==> config.mk <==
export PLATFORM = asap7
export DESIGN_NAME = trigger_handling_v3
export DESIGN_NICKNAME = d
export VERILOG_FILES = /design/src/rtl/trigger_handling_v3_pkg.sv /design/src/rtl/par_compare_tree.sv /design/src/rtl/var_delay_line.sv /design/src/rtl/trigger_handling_v3.sv
export SDC_FILE = /design/constraint.sdc
export NUM_CORES = 1
export LEC_CHECK = 0
export BUFFER_PORTS_ARGS = -buffer_cell BUFx4_ASAP7_75t_R
export CELL_PAD_IN_SITES_DETAIL_PLACEMENT = 0
export CELL_PAD_IN_SITES_GLOBAL_PLACEMENT = 1
export CORE_AREA = 0.5 0.5 49.5 49.7
export CORNER = WC
export DETAILED_ROUTE_END_ITERATION = 7
export DIE_AREA = 0 0 50 50.2
export PLACE_DENSITY_LB_ADDON = 0.1
export SKIP_CTS_REPAIR_TIMING = 1
export SLEW_MARGIN = 20
export SYNTH_ARGS = -nofsm -noshare
export SYNTH_HDL_FRONTEND = slang
export SYNTH_HIERARCHICAL = 1
export SYNTH_MINIMUM_KEEP_SIZE = 0
export SYNTH_SLANG_ARGS = --single-unit
==> constraint.sdc <==
# times in ps, capacitances in fF
create_clock -name clk_i -period 972 [get_ports clk_i]
set_input_delay 145.8 -clock clk_i [delete_from_list [all_inputs] [get_ports clk_i]]
set_output_delay 145.8 -clock clk_i [all_outputs]
set_load 2 [all_outputs]
==> src/rtl/trigger_handling_v3_pkg.sv <==
// trigger_defs_v3: shared defaults for the ATRI L4 -> T1 trigger combiner.
//   DEF_DELAY_BITS   : per-channel delay width (max delay 2^N-1 clocks)
//   DEF_PRETRG_BITS  : per-channel pretrigger width
//   DEF_OFFSET_BITS  : width of the reported readout block offset
//   DEF_HOLDOFF_BITS : width of the post-T1 holdoff count
//   INTERNAL_DELAY   : readout blocks spent inside the trigger path itself
//   DEF_BASE_OFFSET  : constant added to the block offset (includes INTERNAL_DELAY)
package trigger_defs_v3;
  localparam int DEF_DELAY_BITS   = 5;
  localparam int DEF_PRETRG_BITS  = 6;
  localparam int DEF_OFFSET_BITS  = 9;
  localparam int DEF_HOLDOFF_BITS = 8;
  localparam int INTERNAL_DELAY   = 2;
  localparam int DEF_BASE_OFFSET  = INTERNAL_DELAY + 2;
endpackage

==> src/rtl/par_compare_tree.sv <==
// par_compare_tree: registered unsigned maximum of N packed fields, 2-cycle latency.
//   clk_i, rst_n_i : clock, asynchronous active-low reset
//   data_i         : N fields of W bits, field i at [i*W +: W]
//   max_o          : maximum field, valid two clocks after data_i settles
module par_compare_tree #(
  parameter int N = 4,
  parameter int W = 6
) (
  input  logic         clk_i,
  input  logic         rst_n_i,
  input  logic [N*W-1:0] data_i,
  output logic [W-1:0] max_o
);
  localparam int GROUPS = (N + 3) / 4;

  // Zero padding to whole groups of four cannot change an unsigned maximum.
  logic [GROUPS*4*W-1:0] w_pad;
  logic [W-1:0]          w_grp [GROUPS];
  logic [W-1:0]          r_grp [GROUPS];
  logic [W-1:0]          w_max;
  logic [W-1:0]          r_max;

  always_comb begin
    w_pad = '0;
    w_pad[N*W-1:0] = data_i;
  end

  // Stage 1: maximum within each group of four.
  for (genvar gi = 0; gi < GROUPS; gi++) begin : g_grp
    logic [W-1:0] w_m;
    always_comb begin
      w_m = '0;
      for (int k = 0; k < 4; k++)
        if (w_pad[(gi*4+k)*W +: W] > w_m) w_m = w_pad[(gi*4+k)*W +: W];
    end
    assign w_grp[gi] = w_m;
  end

  // Stage 2: maximum over the group results.
  always_comb begin
    w_max = '0;
    for (int g = 0; g < GROUPS; g++)
      if (r_grp[g] > w_max) w_max = r_grp[g];
  end

  always_ff @(posedge clk_i or negedge rst_n_i) begin
    if (!rst_n_i) begin
      r_grp <= '{default: '0};
      r_max <= '0;
    end else begin
      r_grp <= w_grp;
      r_max <= w_max;
    end
  end

  assign max_o = r_max;
endmodule

==> src/rtl/var_delay_line.sv <==
// var_delay_line: reset-clearable delay line with a per-clock programmable tap.
//   clk_i, rst_n_i : clock, asynchronous active-low reset (clears every tap)
//   delay_i        : delay in clocks, 0 = combinational pass-through
//   data_i/data_o  : WIDTH-bit sample in / delayed sample out
module var_delay_line #(
  parameter int WIDTH     = 2,
  parameter int ADDR_BITS = 5
) (
  input  logic                 clk_i,
  input  logic                 rst_n_i,
  input  logic [ADDR_BITS-1:0] delay_i,
  input  logic [WIDTH-1:0]     data_i,
  output logic [WIDTH-1:0]     data_o
);
  localparam int DEPTH = 2 ** ADDR_BITS;

  // r_taps[k] holds data_i delayed by k+1 clocks.
  logic [WIDTH-1:0] r_taps [DEPTH];

  always_ff @(posedge clk_i or negedge rst_n_i) begin
    if (!rst_n_i) begin
      r_taps <= '{default: '0};
    end else begin
      r_taps[0] <= data_i;
      for (int k = 1; k < DEPTH; k++) r_taps[k] <= r_taps[k-1];
    end
  end

  assign data_o = (delay_i == '0) ? data_i : r_taps[delay_i - 1'b1];
endmodule

==> src/rtl/trigger_handling_v3.sv <==
// trigger_handling_v3: delays each enabled L4 trigger, aligns all channels to the
// largest pretrigger, ORs them into T1 and reports the readout block offset.
//   clk_i, rst_n_i         : clock, asynchronous active-low reset
//   pretrigger_vector_i    : per-channel pretrigger counts
//   delay_vector_i         : per-channel delays
//   l4_enable_i            : per-channel enable (gates l4_i and l4_new_i)
//   l4_i, l4_new_i         : L4 trigger pulses and new-event flags
//   T1_mask_i, holdoff_i   : global T1 mask, post-T1 suppression length
//   disable_i, disable_ce_i: IRS disable sample and its per-block enable
//   T1_o, T1_scaler_o      : masked / unmasked trigger
//   T1_offset_o            : readout offset in blocks
//   l4_matched_o, l4_new_o : channel pattern / masked new flags aligned to T1_o
//   holdoff_active_o       : holdoff counter nonzero
module trigger_handling_v3
  import trigger_defs_v3::*;
#(
  parameter int NUM_L4       = 4,
  parameter int DELAY_BITS   = DEF_DELAY_BITS,
  parameter int PRETRG_BITS  = DEF_PRETRG_BITS,
  parameter int DIS_DEPTH    = 128,
  parameter int BASE_OFFSET  = DEF_BASE_OFFSET,
  parameter int OFFSET_BITS  = DEF_OFFSET_BITS,
  parameter int HOLDOFF_BITS = DEF_HOLDOFF_BITS
) (
  input  logic                          clk_i,
  input  logic                          rst_n_i,
  input  logic [NUM_L4*PRETRG_BITS-1:0] pretrigger_vector_i,
  input  logic [NUM_L4*DELAY_BITS-1:0]  delay_vector_i,
  input  logic [NUM_L4-1:0]             l4_enable_i,
  input  logic [NUM_L4-1:0]             l4_i,
  input  logic [NUM_L4-1:0]             l4_new_i,
  input  logic                          T1_mask_i,
  input  logic [HOLDOFF_BITS-1:0]       holdoff_i,
  input  logic                          disable_i,
  input  logic                          disable_ce_i,
  output logic                          T1_o,
  output logic                          T1_scaler_o,
  output logic [OFFSET_BITS-1:0]        T1_offset_o,
  output logic [NUM_L4-1:0]             l4_matched_o,
  output logic [NUM_L4-1:0]             l4_new_o,
  output logic                          holdoff_active_o
);
  logic [NUM_L4-1:0]       w_l4_g, w_new_g;
  logic [NUM_L4-1:0]       w_al_l4, w_al_new;
  logic [PRETRG_BITS-1:0]  w_max_pt;
  logic                    w_dis_mask, w_hold_eff, w_allow, w_t1_next;

  logic                    r_scaler, r_t1;
  logic [NUM_L4-1:0]       r_match_l4, r_match_new, r_matched_out, r_new_out;
  logic [OFFSET_BITS-1:0]  r_offset;
  logic [DIS_DEPTH-1:0]    r_dis_hist;
  logic                    r_disable_hold;
  logic [HOLDOFF_BITS-1:0] r_holdoff_cnt;

  assign w_l4_g  = l4_i & l4_enable_i;
  assign w_new_g = l4_new_i & l4_enable_i;

  par_compare_tree #(.N(NUM_L4), .W(PRETRG_BITS)) u_max (
    .clk_i   (clk_i),
    .rst_n_i (rst_n_i),
    .data_i  (pretrigger_vector_i),
    .max_o   (w_max_pt)
  );

  for (genvar gi = 0; gi < NUM_L4; gi++) begin : g_ch
    logic [PRETRG_BITS-1:0] w_pt;
    logic [PRETRG_BITS-1:0] r_off;
    logic [1:0]             w_s1, w_s2;

    assign w_pt = pretrigger_vector_i[gi*PRETRG_BITS +: PRETRG_BITS];

    // max_pt lags a pretrigger change by two clocks; clamp so the offset never wraps.
    always_ff @(posedge clk_i or negedge rst_n_i) begin
      if (!rst_n_i)               r_off <= '0;
      else if (w_max_pt >= w_pt)  r_off <= w_max_pt - w_pt;
      else                        r_off <= '0;
    end

    // Bit 0 carries the trigger, bit 1 the new-event flag, so both stay aligned.
    var_delay_line #(.WIDTH(2), .ADDR_BITS(DELAY_BITS)) u_dly (
      .clk_i   (clk_i),
      .rst_n_i (rst_n_i),
      .delay_i (delay_vector_i[gi*DELAY_BITS +: DELAY_BITS]),
      .data_i  ({w_new_g[gi], w_l4_g[gi]}),
      .data_o  (w_s1)
    );

    var_delay_line #(.WIDTH(2), .ADDR_BITS(PRETRG_BITS)) u_aln (
      .clk_i   (clk_i),
      .rst_n_i (rst_n_i),
      .delay_i (r_off),
      .data_i  (w_s1),
      .data_o  (w_s2)
    );

    assign w_al_l4[gi]  = w_s2[0];
    assign w_al_new[gi] = w_s2[1];
  end

  // Disable sample for the block the readout will start at.
  assign w_dis_mask = |(r_dis_hist & (DIS_DEPTH'(1) << r_offset));

  // A matched new-event flag releases the hold in the same cycle, so the
  // trigger carrying that flag is the first one let through.
  assign w_hold_eff = r_disable_hold & ~(|r_match_new);
  assign w_allow    = ~T1_mask_i & ~w_dis_mask & ~w_hold_eff & (r_holdoff_cnt == '0);
  assign w_t1_next  = r_scaler & w_allow;

  always_ff @(posedge clk_i or negedge rst_n_i) begin
    if (!rst_n_i) begin
      r_scaler       <= 1'b0;
      r_match_l4     <= '0;
      r_match_new    <= '0;
      r_t1           <= 1'b0;
      r_matched_out  <= '0;
      r_new_out      <= '0;
      r_offset       <= '0;
      r_dis_hist     <= '0;
      r_disable_hold <= 1'b0;
      r_holdoff_cnt  <= '0;
    end else begin
      r_scaler      <= |w_al_l4;
      r_match_l4    <= w_al_l4;
      r_match_new   <= w_al_new;
      r_t1          <= w_t1_next;
      r_matched_out <= r_match_l4;
      r_new_out     <= r_match_new & {NUM_L4{w_allow}};
      r_offset      <= OFFSET_BITS'(w_max_pt) + OFFSET_BITS'(BASE_OFFSET);

      if (disable_ce_i) r_dis_hist <= {r_dis_hist[DIS_DEPTH-2:0], disable_i};

      if (w_dis_mask)         r_disable_hold <= 1'b1;
      else if (|r_match_new)  r_disable_hold <= 1'b0;

      if (w_t1_next)                 r_holdoff_cnt <= holdoff_i;
      else if (r_holdoff_cnt != '0)  r_holdoff_cnt <= r_holdoff_cnt - 1'b1;
    end
  end

  assign T1_o             = r_t1;
  assign T1_scaler_o      = r_scaler;
  assign T1_offset_o      = r_offset;
  assign l4_matched_o     = r_matched_out;
  assign l4_new_o         = r_new_out;
  assign holdoff_active_o = (r_holdoff_cnt != '0);
endmodule

Word level (Yosys, flattened, before mapping)
Index checks and enable logic that the tools add are counted.
Widths: inputs -> output; s select.
{ "classes": {"n_addsub": 14, "bitwise_logic": 21, "shifts": 1, "n_reduce_logical": 15, "magnitude_cmp": 17, "n_mux": 45} }
{ "ops": {"columns": ["op", "count"], "rows": [
  ["$and 128x128->128", 1],
  ["$reduce_or 128->1", 1],
  ["$shl 1x7->128 const A", 1],
  ["$mux 6", 9],
  ["$bmux 2 s6", 4],
  ["$mux 2", 24],
  ["$bmux 2 s5", 4],
  ["$ge 7x7->1 const B", 4],
  ["$not 6->7", 4],
  ["$ge 6x6->1", 4],
  ["$ge 6x6->1 const B", 4],
  ["$logic_not 6->1", 4],
  ["$not 5->6", 4],
  ["$sub 6x1->6 const B", 4],
  ["$sub 6x6->6", 4],
  ["$logic_not 5->1", 4],
  ["$sub 5x1->5 const B", 4],
  ["$gt 6x6->1", 3],
  ["$mux 8", 2],
  ["$and 4x4->4", 3],
  ["$gt 6x1->1 const B", 2],
  ["$logic_not 8->1", 1],
  ["$reduce_bool 8->1", 1],
  ["$reduce_or 4->1", 2],
  ["6 further kinds", 15]
]} }
{ "totals": {"elab_cells": 513, "register_bits": 966, "input_bits": 69, "out_inout_bits": 20} }

Longest topological paths before layout
Gate-level depths: netlist of the first run.
{ "depth": {"word_depth": 9, "depth_mapped": 13, "mapped_depth_nobuf": 12} }

By module
The synthesis of the first run kept the hierarchy.
{ "modules_own_cells": {"columns": ["module", "area_per_inst_um2", "seq_area_each_um2", "cells_per_inst", "n_inst"], "rows": [
  ["var_delay_line at g_ch[0].u_aln ...", 76.866, 48.522, 491, 4],
  ["var_delay_line at g_ch[0].u_dly ...", 38.608, 24.261, 243, 4],
  ["trigger_handling_v3", 141.120, 70.509, 1008, 1],
  ["par_compare_tree", 17.860, 4.549, 147, 1]
]} }

Worst setup path after synthesis of the first run
Ideal clock, no wire load.
{ "synth_path": {"path_kind": "input to register", "startpoint": "input port pretrigger_vector_i[1]", "endpoint": "register u_max/r_grp[3] (netlist name)", "path_slack_ps": 193.4, "setup_time_ps": 35.7, "path_buffers": 1, "required_ps": 936.3, "path_stages": 13, "t_arrival_ps": 742.9, "cell_sequence": "INVx1 -> AND3x4 -> AOI221x1 -> OA211x2 -> OR5x1 -> AND5x1 -> OA221x2 -> AND4x1 -> OR4x1 -> BUFx6f -> NOR2x1 -> AO32x1 -> AO221x1"} }
{ "synth_via": {"elab_chain_cells": 8} }
{ "synth_rtl": {"columns": ["element", "line", "rtl"], "rows": [
  ["from (decl)", "trigger_handling_v3.sv:27", "input logic [NUM_L4*PRETRG_BITS-1:0] pretrigger_vector_i,"],
  ["$gt 6x1->1", "par_compare_tree.sv:34", "if (w_pad[(gi*4+k)*W +: W] > w_m) w_m = w_pad[(gi*4+k)*W +: W];"],
  ["$mux 6 (*)", "par_compare_tree.sv:34", null],
  ["$gt 6x6->1", "par_compare_tree.sv:34", null],
  ["$mux 6 (*)", "par_compare_tree.sv:34", null],
  ["$gt 6x6->1", "par_compare_tree.sv:34", null],
  ["$mux 6 (*)", "par_compare_tree.sv:34", null],
  ["$gt 6x6->1", "par_compare_tree.sv:34", null],
  ["$mux 6 (*)", "par_compare_tree.sv:34", null],
  ["net u_max.g_grp[0].w_m[3]", "par_compare_tree.sv:30", "logic [W-1:0] w_m;"],
  ["to (signal assigned)", "par_compare_tree.sv:51", "r_grp <= w_grp;"],
  ["to (decl)", "par_compare_tree.sv:19", "logic [W-1:0] r_grp [GROUPS];"]
]} }
The timed path passes the listed nets; every way through them passes the cells marked *.
A chain may end at the register's enable or synchronous reset.

Worst setup path in the final report of the first run
{ "layout_path": {"startpoint": "input port pretrigger_vector_i[8]", "endpoint": "register u_max/r_grp[2] (netlist name)"} }
{ "layout_via": {"elab_chain_cells": 6} }
{ "layout_rtl": {"columns": ["element", "line"], "rows": [
  ["$gt 6x6->1", "par_compare_tree.sv:34"],
  ["$mux 6 (*)", "par_compare_tree.sv:34"],
  ["$gt 6x6->1", "par_compare_tree.sv:34"],
  ["$mux 6 (*)", "par_compare_tree.sv:34"],
  ["$gt 6x6->1", "par_compare_tree.sv:34"],
  ["$mux 6 (*)", "par_compare_tree.sv:34"],
  ["net u_max.g_grp[0].w_m[2]", "par_compare_tree.sv:30"]
]} }
Marked as above.

==> impl_metrics.py, run 1 <==
metrics = {
    "worst_setup_path": {
        "critPathRequiredTime_ps": 1065,
        "path_class": "in -> reg",
        "crit_path_end_kind": "register",
        "reg2regPathDepth": 10,
        "path_max_fanout": 13,
        "startpoint_type": "primary input",
        "arrival_ps": 884,
        "reg2reg_slack_ps": 226,
    },
    "placed_design": {
        "place_congestion": 0.542,
        "port_buffers": 86,
        "post-dp-hpwl_um": 9570,
    },
    "routing": {
        "vias": 38300,
        "remaining_drc_errors": 0,
        "first_iter_violations": 974,
        "dr.pass1.iters": 5,
        "ant_nets": 0,
        "totalWireLength_um": 14400,
        "viasPerCell": 6.90,
        "wl_per_cell_um": 2.58,
    },
    "finish": {
        "diodes": 0,
        "layout.nets": 5134,
        "drive_gt1_frac": 0.194,
        "area_delta_synth_final_pct": 13.9,
    },
    "clock_tree": {
        "clk_latency_ps": 138,
        "clockRootBuffer": "BUFx16f",
        "cts_buffers": 61,
        "clkTransAtPathRegs_ps": 22,
        "htreeDepth": 2,
        "cts_buffer_depth": 3,
        "cts_tree": "built",
        "clock-sinks": 966,
    },
    "yosys": {
        "ys.warnings.count": 41,
        "syn_area_per_cell_um2": 0.152,
        "synth_common_cells": "INVx1 (1024), DFFASRHQNx1 (966), NAND2x1 (486)",
        "yosysMostFrequentCell": "INVx1",
        "postSynthCellCount": 4091,
        "yosys-top-cells-area": "DFFASRHQNx1 (59%), INVx1 (7.2%), NAND2x1 (6.8%)",
        "synth_cell_types": 53,
        "synthesis.area_um2": 621,
        "synthArstFlopShare": 1.00,
        "yosysTopAreaCell": "DFFASRHQNx1",
        "ys_ff_latch": 966,
        "ys.flop_type": "DFFASRHQNx1",
        "synth-seq-area-share": 0.590,
        "synth_top_area_share": 0.590,
    },
    "sta": {
        "rsz0062_at_grt": "false",
        "period_needed_ps": 791,
        "fin_hold_ws_ps": 41.2,
        "drv_slew": 0,
        "hold_viol_final": 0,
        "min_period_over_period": 0.814,
        "setup_violations": 0,
        "max_freq_mhz": 1260,
        "worstMarginPinSlew_ps": 241,
        "fin_skew_ps": 16.1,
        "setup-tns-final_ps": 0,
        "maxSlewHeadroom": 0.247,
    },
    "global_routing": {
        "grt_max_degree": 95,
        "grt_overflow": 0,
        "grt_pass1_wl_um": 21300,
        "grt_usage": 0.0676,
        "grt_pass1_vias": 34400,
    },
    "min_path": {
        "hold_path.class": "in -> async",
    },
    "die": {
        "pin_count": 89,
        "dieHeight_um": 50.2,
        "start_util": 0.258,
        "rows": 182,
        "core_area_um2": 2400,
        "die_area_um2": 2510,
        "die_width_um": 50,
    },
    "run_status": {
        "run_status": "complete, no violations",
    },
    "pwr": {
        "p_leak_nw": 5860,
        "vdd_drop_max_mv": 2.20,
        "power_density_nw_per_um2": 4220,
    },
    "flow_run": {
        "maxCapViolCount": 0,
    },
}
-- layout make-up --
class	instances	area (um^2)
clock buffers	81	29.5
clock inverters	33	3.32
fillers	11200	1700
inverters	1027	45.2
multi-input cells	1887	192
flip-flops and latches	966	366
well taps	456	13.3
tie cells	968	42.3
repair buffers	140	14.7
-- flip-flops by register name (all words and copies together) (netlist names) --
signal / flops
T1_o: 1
T1_offset_o: 7
T1_scaler_o: 1
g_ch.r_off: 24
g_ch.u_aln/r_taps: 512
g_ch.u_dly/r_taps: 256
l4_matched_o: 4
l4_new_o: 4
r_dis_hist: 128
r_disable_hold: 1
r_holdoff_cnt: 8
r_match_l4: 4
r_match_new: 4
u_max/max_o: 6
u_max/r_grp: 6
-- metal layers --
layer | GRT usage | wire [um] | share of wire
M6 | 0 | 0 | 0
M7 | 0 | 0 | 0
M5 | 0.0147 | 409 | 0.028
M4 | 0.0143 | 702 | 0.049
M3 | 0.129 | 6720 | 0.47
M2 | 0.175 | 6540 | 0.46
-- metrics by stage --
| step | cells | worst slack, ps | util | instance area [um^2] | power (mW) |
|---|---|---|---|---|---|
| final | 5558 | 181 | 0.294 | 707 | 2.98 |
| after global routing | 5558 | 169 | 0.294 | 707 | 3.12 |
| after CTS | 5554 | 208 | 0.294 | 706 | 3.02 |
| after detailed placement | 5440 | 58.0 | 0.280 | 673 | 2.10 |
| after global placement | 5440 | 55.2 | 0.280 | 673 | 2.11 |
| after floorplan | 5048 | 193 | - | 663 | 1.89 |
-- power breakdown --
group	leakage, nW	total [mW]	internal (mW)	switching (mW)
logic	2900	1.10	0.508	0.593
clock network	707	0.906	0.550	0.356
registers	2240	0.971	0.885	0.0838
total	5860	2.98	1.94	1.03
-- critical path, cell delays in order --
cell	delay, ps
BUFx4	35
INVx1	27
OAI22x1	38
AOI221x1	70
OAI21x1	91
AO211x2	65
AND5x1	64
OA221x2	72
BUFx2	68
NAND2x1	22
OA211x2	58
AOI221x1	44
AO32x1	48
AO221x1	32
-- cells by family (layout without fill, tap and decap cells) --
logic type	count (synthesis)	count (layout)	synth area share
compound gates	735	735	0.133
other cells	11	968	0.000775
xor+xnor	37	37	0.00975
fa+ha+maj	27	27	0.00735
simple gates	1088	1088	0.160
flops	966	966	0.590
buf+inv	1227	1281	0.0995
-- worst paths after layout --
kind	end	from
setup / recovery	u_max/r_grp[2]$_DFF_PN0_	pretrigger_vector_i[8]
hold / removal	g_ch[3].u_aln/r_taps[91]$_DFF_PN0_	rst_n_i
setup reg to reg	T1_scaler_o$_DFF_PN0_	g_ch[3].r_off[1]$_DFF_PN0_
hold reg to reg	g_ch[0].u_aln/r_taps[53]$_DFF_PN0_	g_ch[0].u_aln/r_taps[55]$_DFF_PN0_
max in group asynchronous	g_ch[0].u_dly/r_taps[60]$_DFF_PN0_	rst_n_i
min in group clk_i	r_dis_hist[0]$_DFFE_PN0P_	disable_i
-- layout by cell type (no fill, tap or decap), types with 11 or more instances in the layout --
master	Yosys	layout
NAND2x1	486	486
AO21x1	132	132
DFFASRHQNx1	966	966
INVx4	0	13
OR4x1	49	49
TIEHIx1	10	966
AND4x1	60	60
MAJx2	13	13
OR5x1	18	18
BUFx6f	15	11
BUFx24	0	56
BUFx2	158	30
AND2x2	117	117
AND3x1	44	44
OA33x2	23	23
XNOR2x2	23	23
AND5x1	13	13
OA21x2	149	149
BUFx4	0	84
AO32x1	24	24
OR3x1	204	204
AOI21x1	14	14
OR2x2	24	24
NOR2x1	46	46
INVx1	1024	1019
AO221x1	25	25
OA22x2	11	11
FAx1	14	14
OA211x2	321	321
Note: power is estimated with default switching activity, not from simulation.
==> inputs of run 2 (changes only) <==
--- a/config.mk
+++ b/config.mk
@@ -5,13 +5,14 @@
 export SDC_FILE = /design/constraint.sdc
 export NUM_CORES = 1
 export LEC_CHECK = 0
+export ABC_AREA = 1
 export BUFFER_PORTS_ARGS = -buffer_cell BUFx4_ASAP7_75t_R
 export CELL_PAD_IN_SITES_DETAIL_PLACEMENT = 0
 export CELL_PAD_IN_SITES_GLOBAL_PLACEMENT = 1
-export CORE_AREA = 0.5 0.5 49.5 49.7
+export CORE_AREA = 0.5 0.5 52.3 52.5
 export CORNER = WC
 export DETAILED_ROUTE_END_ITERATION = 7
-export DIE_AREA = 0 0 50 50.2
+export DIE_AREA = 0 0 52.8 53
 export PLACE_DENSITY_LB_ADDON = 0.1
 export SKIP_CTS_REPAIR_TIMING = 1
 export SLEW_MARGIN = 20
==> constraint.sdc (replaced) <==
# times in ps, capacitances in fF
create_clock -name clk_i -period 830 [get_ports clk_i]
set_input_delay 124.5 -clock clk_i [delete_from_list [all_inputs] [get_ports clk_i]]
set_output_delay 124.5 -clock clk_i [all_outputs]
set_load 2 [all_outputs]
==> run 2 against run 1 <==
  * Register-to-register slack got worse by 160 ps
  * Wire length up 14%
  * Area after synthesis is 12% higher
  * Die area up 11%
  * Combinational power up 12%
  * Power is 15% higher
  * Synthesized cell count is 12% higher
  * Final area rose by 12%
  * Clock power is 28% higher
  * Worst setup slack worse by 120 ps
  * Flip-flop and latch count stayed put
  * Largest cell class unchanged
==> impl_metrics.py, run 2 <==
metrics = {
    "sta": {
        "drv_slew": 0,
        "setup-tns-final_ps": 0,
        "rsz0062_at_grt": "false",
        "maxSlewHeadroom": 0.238,
        "period_needed_ps": 767,
        "fin_skew_ps": 15.1,
        "max_freq_mhz": 1300,
        "min_period_over_period": 0.924,
        "worstMarginPinSlew_ps": 244,
        "setup_violations": 0,
        "hold_viol_final": 0,
    },
    "worst_setup_path": {
        "arrival_ps": 857,
        "crit_path_end_kind": "register",
        "startpoint_type": "register",
        "path_class": "reg -> reg",
        "critPathRequiredTime_ps": 920,
        "max_stage_delay_ps": 126,
        "path_common_cell": "NOR2x1",
        "cp_slowest_cell": "DFFASRHQNx1",
        "crit_chain": "BUFx2 -> NOR3x2 -> NAND3x1 -> INVx2 -> NAND2x1 -> NOR2x1 -> NOR2x1 -> NAND2x1 -> NOR2x1 -> AND2x2 -> NAND3x1 -> AOI21x1 -> NAND2x2 -> OAI21x1",
        "path_max_fanout": 8,
    },
    "clock_tree": {
        "cts_buffer_depth": 3,
        "clock-sinks": 966,
        "cts_tree": "built",
        "clk_latency_ps": 132,
        "cts_buffers": 66,
        "clkTransAtPathRegs_ps": 20,
        "htreeDepth": 3,
        "clockRootBuffer": "BUFx16f",
    },
    "yosys": {
        "yosysMostFrequentCell": "INVx1",
        "synth_common_cells": "INVx1 (1040), DFFASRHQNx1 (966), NOR2x1 (717)",
        "syn_area_per_cell_um2": 0.152,
        "synth_top_area_share": 0.528,
        "synth_xor_area_frac": 0.00762,
        "yosysTopAreaCell": "DFFASRHQNx1",
        "synthesis.area_um2": 694,
        "synth-seq-area-share": 0.528,
        "synth-compound-area-share": 0.151,
        "ys.warnings.count": 41,
        "synthAdderAreaFrac": 0.00412,
        "synth_cell_types": 46,
        "postSynthCellCount": 4566,
        "ys.flop_type": "DFFASRHQNx1",
        "synthSimpleGateAreaFrac": 0.214,
        "yosys-top-cells-area": "DFFASRHQNx1 (53%), NOR2x1 (9.0%), INVx1 (6.6%)",
        "synthArstFlopShare": 1.00,
        "synth_comb_area_leader": "simple AND/OR/NAND/NOR gates",
        "ys_ff_latch": 966,
    },
    "global_routing": {
        "grt_usage": 0.0706,
        "grt_max_degree": 78,
        "grt_overflow": 0,
        "grt_pass1_wl_um": 24200,
        "grt_pass1_vias": 37400,
    },
    "die": {
        "start_util": 0.259,
        "pin_count": 89,
        "die_area_um2": 2800,
        "rows": 192,
        "core_area_um2": 2680,
        "die_width_um": 52.8,
        "dieHeight_um": 53,
    },
    "finish": {
        "finalNonFillerCells": 6232,
        "layout_commonest_cell": "INVx1",
        "multiInputGateArea_um2": 261,
        "reg.largest.list": "g_ch.u_aln/r_taps x512, g_ch.u_dly/r_taps x256, r_dis_hist x128",
        "regMostFlops": "g_ch.u_aln/r_taps",
        "drive_gt1_frac": 0.0934,
        "ff_latch_area_um2": 366,
        "fill_cells": 12800,
        "layout.nets": 5687,
        "fin_util": 0.295,
        "final_area_um2": 792,
        "diodes": 0,
        "area_delta_synth_final_pct": 14.0,
        "largest_register_ffs": 512,
        "final_cell_mix": "INVx1 (1035), DFFASRHQNx1 (966), TIEHIx1 (966)",
    },
    "routing": {
        "totalWireLength_um": 16300,
        "ant_nets": 0,
        "dr.pass1.iters": 4,
        "wl_m4_um": 636,
        "viasPerCell": 6.51,
        "m2_length_um": 7600,
        "wl_m3_um": 7650,
        "vias": 40600,
        "wl_per_cell_um": 2.62,
        "remaining_drc_errors": 0,
        "first_iter_violations": 798,
    },
    "pwr": {
        "combPwrFrac": 0.359,
        "p_leak_nw": 6650,
        "internal-power_mw": 2.03,
        "p_total_mw": 3.43,
        "clkPwrFrac": 0.339,
        "power_switching_mw": 1.39,
        "swShare": 0.406,
        "seqPwrFrac": 0.301,
        "power_density_nw_per_um2": 4330,
        "vdd_drop_max_mv": 2.36,
    },
    "run_status": {
        "run_status": "complete, no violations",
    },
    "flow_run": {
        "maxCapViolCount": 0,
    },
    "min_path": {
        "hold_path.class": "in -> async",
    },
    "placed_design": {
        "dpl.cell_count": 6109,
        "port_buffers": 86,
        "place_congestion": 0.544,
        "place_area_um2": 754,
        "post-dp-hpwl_um": 11400,
    },
}
[run 2: critical path: cells and delay by family (launching register included)]
| family | cells | cell delay, ps |
|---|---|---|
| compound gates | 2 | 109 |
| flops | 1 | 126 |
| buf+inv | 2 | 129 |
| simple gates | 10 | 354 |
[run 2: final timing paths]
path / slack (ps) / endpoint / cells past startpoint / from
max: 63 / r_holdoff_cnt[7]$_DFFE_PN0P_ / 14 / T1_offset_o[2]$_DFF_PN0_
min: 22 / g_ch[2].u_aln/r_taps[1]$_DFF_PN0_ / 2 / rst_n_i
max reg2reg: 63 / r_holdoff_cnt[7]$_DFFE_PN0P_ / 14 / T1_offset_o[2]$_DFF_PN0_
min reg2reg: 63 / g_ch[2].u_aln/r_taps[90]$_DFF_PN0_ / 1 / g_ch[2].u_aln/r_taps[92]$_DFF_PN0_
max in group asynchronous: 514 / g_ch[1].u_dly/r_taps[21]$_DFF_PN0_ / 6 / rst_n_i
min in group clk_i: 35 / g_ch[3].u_dly/r_taps[63]$_DFF_PN0_ / 2 / l4_new_i[3]
[run 2: kinds of logic after synthesis]
group                    count (synthesis)
AO/OA/AOI/OAI                          901
XOR/XNOR                                33
adder cells (fa/ha/maj)                 14
buffers and inverters                 1259
flip-flops                             966
other                                   11
AND/OR/NAND/NOR                       1382
[run 2: power groups by stage]
| stage | registers (mW) | clock network [mW] | logic (mW) |
|---|---|---|---|
| finish | 1.03 | 1.16 | 1.23 |
| global route | 1.04 | 1.23 | 1.32 |
| global placement | 1.05 | 0 | 1.26 |
| detailed placement | 1.05 | 0 | 1.26 |
| CTS | 1.04 | 1.19 | 1.26 |
| floorplan | 1.03 | 0 | 1.02 |
[run 2: stage by stage]
step | hold slack, ps | setup slack, ps
floorplan | 67.2 | 148
global placement | 69.6 | 39.4
detailed placement | 68.6 | 39.9
CTS | -26.9 | 55.7
global route | 8.93 | 21.8
finish | 22.5 | 62.9
[run 2: metal layers]
metal	track usage	vias to the layer above	part of all wire
M3	0.136	773	0.47
M4	0.0132	185	0.039
M6	0	0	0
M1	-	15000	-
M5	0.0161	0	0.029
M7	0	-	0
M2	0.182	24600	0.46
[run 2: layout make-up]
class	instances	area share
Clock buffer	98	0.0439
Inverter	1081	0.0613
Clock inverter	20	0.00241
Tap cell	578	0.0213
Sequential cell	966	0.463
Timing Repair Buffer	191	0.0249
Multi-Input combinational cell	2330	0.330
Tie cell	968	0.0535
==> inputs of run 3 (changes only) <==
--- a/config.mk
+++ b/config.mk
@@ -5,14 +5,13 @@
 export SDC_FILE = /design/constraint.sdc
 export NUM_CORES = 1
 export LEC_CHECK = 0
-export ABC_AREA = 1
 export BUFFER_PORTS_ARGS = -buffer_cell BUFx4_ASAP7_75t_R
 export CELL_PAD_IN_SITES_DETAIL_PLACEMENT = 0
 export CELL_PAD_IN_SITES_GLOBAL_PLACEMENT = 1
-export CORE_AREA = 0.5 0.5 52.3 52.5
+export CORE_AREA = 0.5 0.5 49.5 49.7
 export CORNER = WC
 export DETAILED_ROUTE_END_ITERATION = 7
-export DIE_AREA = 0 0 52.8 53
+export DIE_AREA = 0 0 50 50.2
 export PLACE_DENSITY_LB_ADDON = 0.1
 export SKIP_CTS_REPAIR_TIMING = 1
 export SLEW_MARGIN = 20
==> run 3 against run 2 <==
  * Wire length decreased by 12%
  * Combinational power increased by 6%
  * Flip-flop and latch count is the same
  * Critical endpoint is now r_holdoff_cnt[3]$_DFFE_PN0P_
  * Die area is 10% lower
  * Non-clock buffer count fell by 1
  * Power up 2.0%
  * Clock skew rose by 1.1 ps
  * Cell count is 10% lower
==> impl_metrics.py, run 3 (synthesis gave the netlist of run 1 again) <==
metrics = {
    "die": {
        "pin_count": 89,
        "die_width_um": 50,
        "die_area_um2": 2510,
        "rows": 182,
        "start_util": 0.258,
        "dieHeight_um": 50.2,
        "core_area_um2": 2400,
    },
    "placed_design": {
        "place_congestion": 0.541,
        "port_buffers": 86,
        "post-dp-hpwl_um": 9960,
    },
    "finish": {
        "reg.largest.list": "g_ch.u_aln/r_taps x512, g_ch.u_dly/r_taps x256, r_dis_hist x128",
        "drive_gt1_frac": 0.201,
        "layout.nets": 5184,
        "fill_cells": 11400,
        "ff_latch_area_um2": 366,
        "regMostFlops": "g_ch.u_aln/r_taps",
        "fin_util": 0.296,
        "final_cell_mix": "INVx1 (1020), DFFASRHQNx1 (966), TIEHIx1 (966)",
        "multiInputGateArea_um2": 192,
        "diodes": 0,
        "layout_commonest_cell": "INVx1",
        "largest_register_ffs": 512,
        "area_delta_synth_final_pct": 14.5,
    },
    "worst_setup_path": {
        "path_class": "reg -> reg",
        "max_stage_delay_ps": 147,
        "crit_chain": "NAND2x1 -> OR3x1 -> OR4x1 -> AND3x1 -> AND5x1 -> AND5x1 -> OA21x2 -> AO32x1",
        "critPathRequiredTime_ps": 931,
        "path_common_cell": "AND5x1",
        "arrival_ps": 805,
        "cp_slowest_cell": "DFFASRHQNx1",
        "crit_path_end_kind": "register",
        "path_delay_family": "simple AND/OR/NAND/NOR gates",
        "path_max_fanout": 10,
        "critical_path_buf_inv_count": 0,
        "startpoint_type": "register",
    },
    "global_routing": {
        "grt_pass1_vias": 34600,
        "grt_usage": 0.0680,
        "grt_overflow": 0,
        "grt_pass1_wl_um": 21400,
        "grt_max_degree": 75,
    },
    "sta": {
        "hold_viol_final": 0,
        "setup-tns-final_ps": 0,
        "min_period_over_period": 0.849,
        "drv_slew": 0,
        "fin_skew_ps": 16.2,
        "worstMarginPinSlew_ps": 245,
        "setup_violations": 0,
        "fin_hold_ws_ps": 18.0,
        "max_freq_mhz": 1420,
        "rsz0062_at_grt": "false",
        "maxSlewHeadroom": 0.234,
        "period_needed_ps": 705,
    },
    "clock_tree": {
        "htreeDepth": 2,
        "clk_latency_ps": 139,
        "cts_buffers": 61,
        "clock-sinks": 966,
        "cts_tree": "built",
        "clkTransAtPathRegs_ps": 22,
        "clockRootBuffer": "BUFx16f",
        "cts_buffer_depth": 3,
    },
    "pwr": {
        "internal-power_mw": 2.30,
        "vdd_drop_max_mv": 2.39,
        "power_density_nw_per_um2": 4920,
        "swShare": 0.342,
        "power_switching_mw": 1.20,
        "combPwrFrac": 0.372,
        "p_leak_nw": 5920,
        "seqPwrFrac": 0.324,
        "clkPwrFrac": 0.304,
    },
    "routing": {
        "wl_per_cell_um": 2.58,
        "remaining_drc_errors": 0,
        "vias": 38500,
        "dr.pass1.iters": 6,
        "totalWireLength_um": 14500,
        "viasPerCell": 6.87,
        "ant_nets": 0,
        "first_iter_violations": 1055,
    },
    "run_status": {
        "run_status": "complete, no violations",
    },
    "min_path": {
        "hold_path.class": "in -> async",
    },
    "flow_run": {
        "maxCapViolCount": 0,
    },
}
==> run 3: cell count changes in the layout (fill, tap and decap cells not counted), moves of 84 or more <==
| cell | change |
|---|---|
| OA21x2 | +98 |
| NAND2x1 | +281 |
| AND2x2 | +84 |
| OR3x1 | +198 |
| AOI22x1 | -114 |
| NOR3x1 | -177 |
| NOR2x1 | -671 |
| OAI21x1 | -303 |
| OA211x2 | +320 |
| AOI21x1 | -232 |
| NAND3x1 | -139 |
==> run 3: path summary, 6_finish.rpt <==
kind                                               startpoint                                 end  slack [ps]  depth (start not counted)
setup / recovery                     T1_offset_o[3]$_DFF_PN0_        r_holdoff_cnt[3]$_DFFE_PN0P_         125                          8
hold / removal                                        rst_n_i  g_ch[3].u_aln/r_taps[89]$_DFF_PN0_          18                          2
setup reg to reg                     T1_offset_o[3]$_DFF_PN0_        r_holdoff_cnt[3]$_DFFE_PN0P_         125                          8
hold reg to reg            g_ch[0].u_aln/r_taps[39]$_DFF_PN0_  g_ch[0].u_aln/r_taps[37]$_DFF_PN0_          56                          1
max in group asynchronous                             rst_n_i   g_ch[2].u_dly/r_taps[2]$_DFF_PN0_         520                          4
min in group clk_i                               holdoff_i[5]        r_holdoff_cnt[5]$_DFFE_PN0P_          31                          2
==> run 3: worst reg2reg max path, delay by kind of cell (launching register included) <==
kind / cells / stage delay [ps]
compound gates: 2 / 109
simple gates: 6 / 412
flops: 1 / 147
==> run 3: area by class of cell <==
type | count | area share
clock buffer | 89 | 0.0429
clock inverter | 22 | 0.00306
sequential | 966 | 0.515
multi-input combinational | 1887 | 0.271
tap | 456 | 0.0187
inverter | 1027 | 0.0635
timing repair buffer | 190 | 0.0264
tie | 968 | 0.0596
==> run 3: per-layer routing <==
| metal | up-vias | GRT usage | wire length [um] |
|---|---|---|---|
| M5 | 0 | 0.0147 | 405 |
| M4 | 149 | 0.0138 | 670 |
| M6 | 0 | 0 | 0 |
| M3 | 980 | 0.130 | 6760 |
| M1 | 14000 | - | - |
| M2 | 23400 | 0.176 | 6620 |
| M7 | - | 0 | 0 |
==> run 3: power groups by stage <==
stage,sequential [mW],combinational (mW),clock [mW]
after global routing,1.15,1.39,1.12
after floorplan,1.13,1.09,0
after detailed placement,1.15,1.32,0
final,1.13,1.30,1.06
after global placement,1.16,1.32,0
after CTS,1.14,1.32,1.09
==> run 3: through the flow <==
step | total power [mW] | cell area (um^2) | worst slack (ps) | cells
final | 3.50 | 711 | 125 | 5605
after global routing | 3.66 | 711 | 98.4 | 5605
after CTS | 3.55 | 710 | 115 | 5601
after detailed placement | 2.47 | 677 | 10.1 | 5490
after global placement | 2.48 | 677 | 7.55 | 5490
after floorplan | 2.22 | 663 | 72.7 | 5048
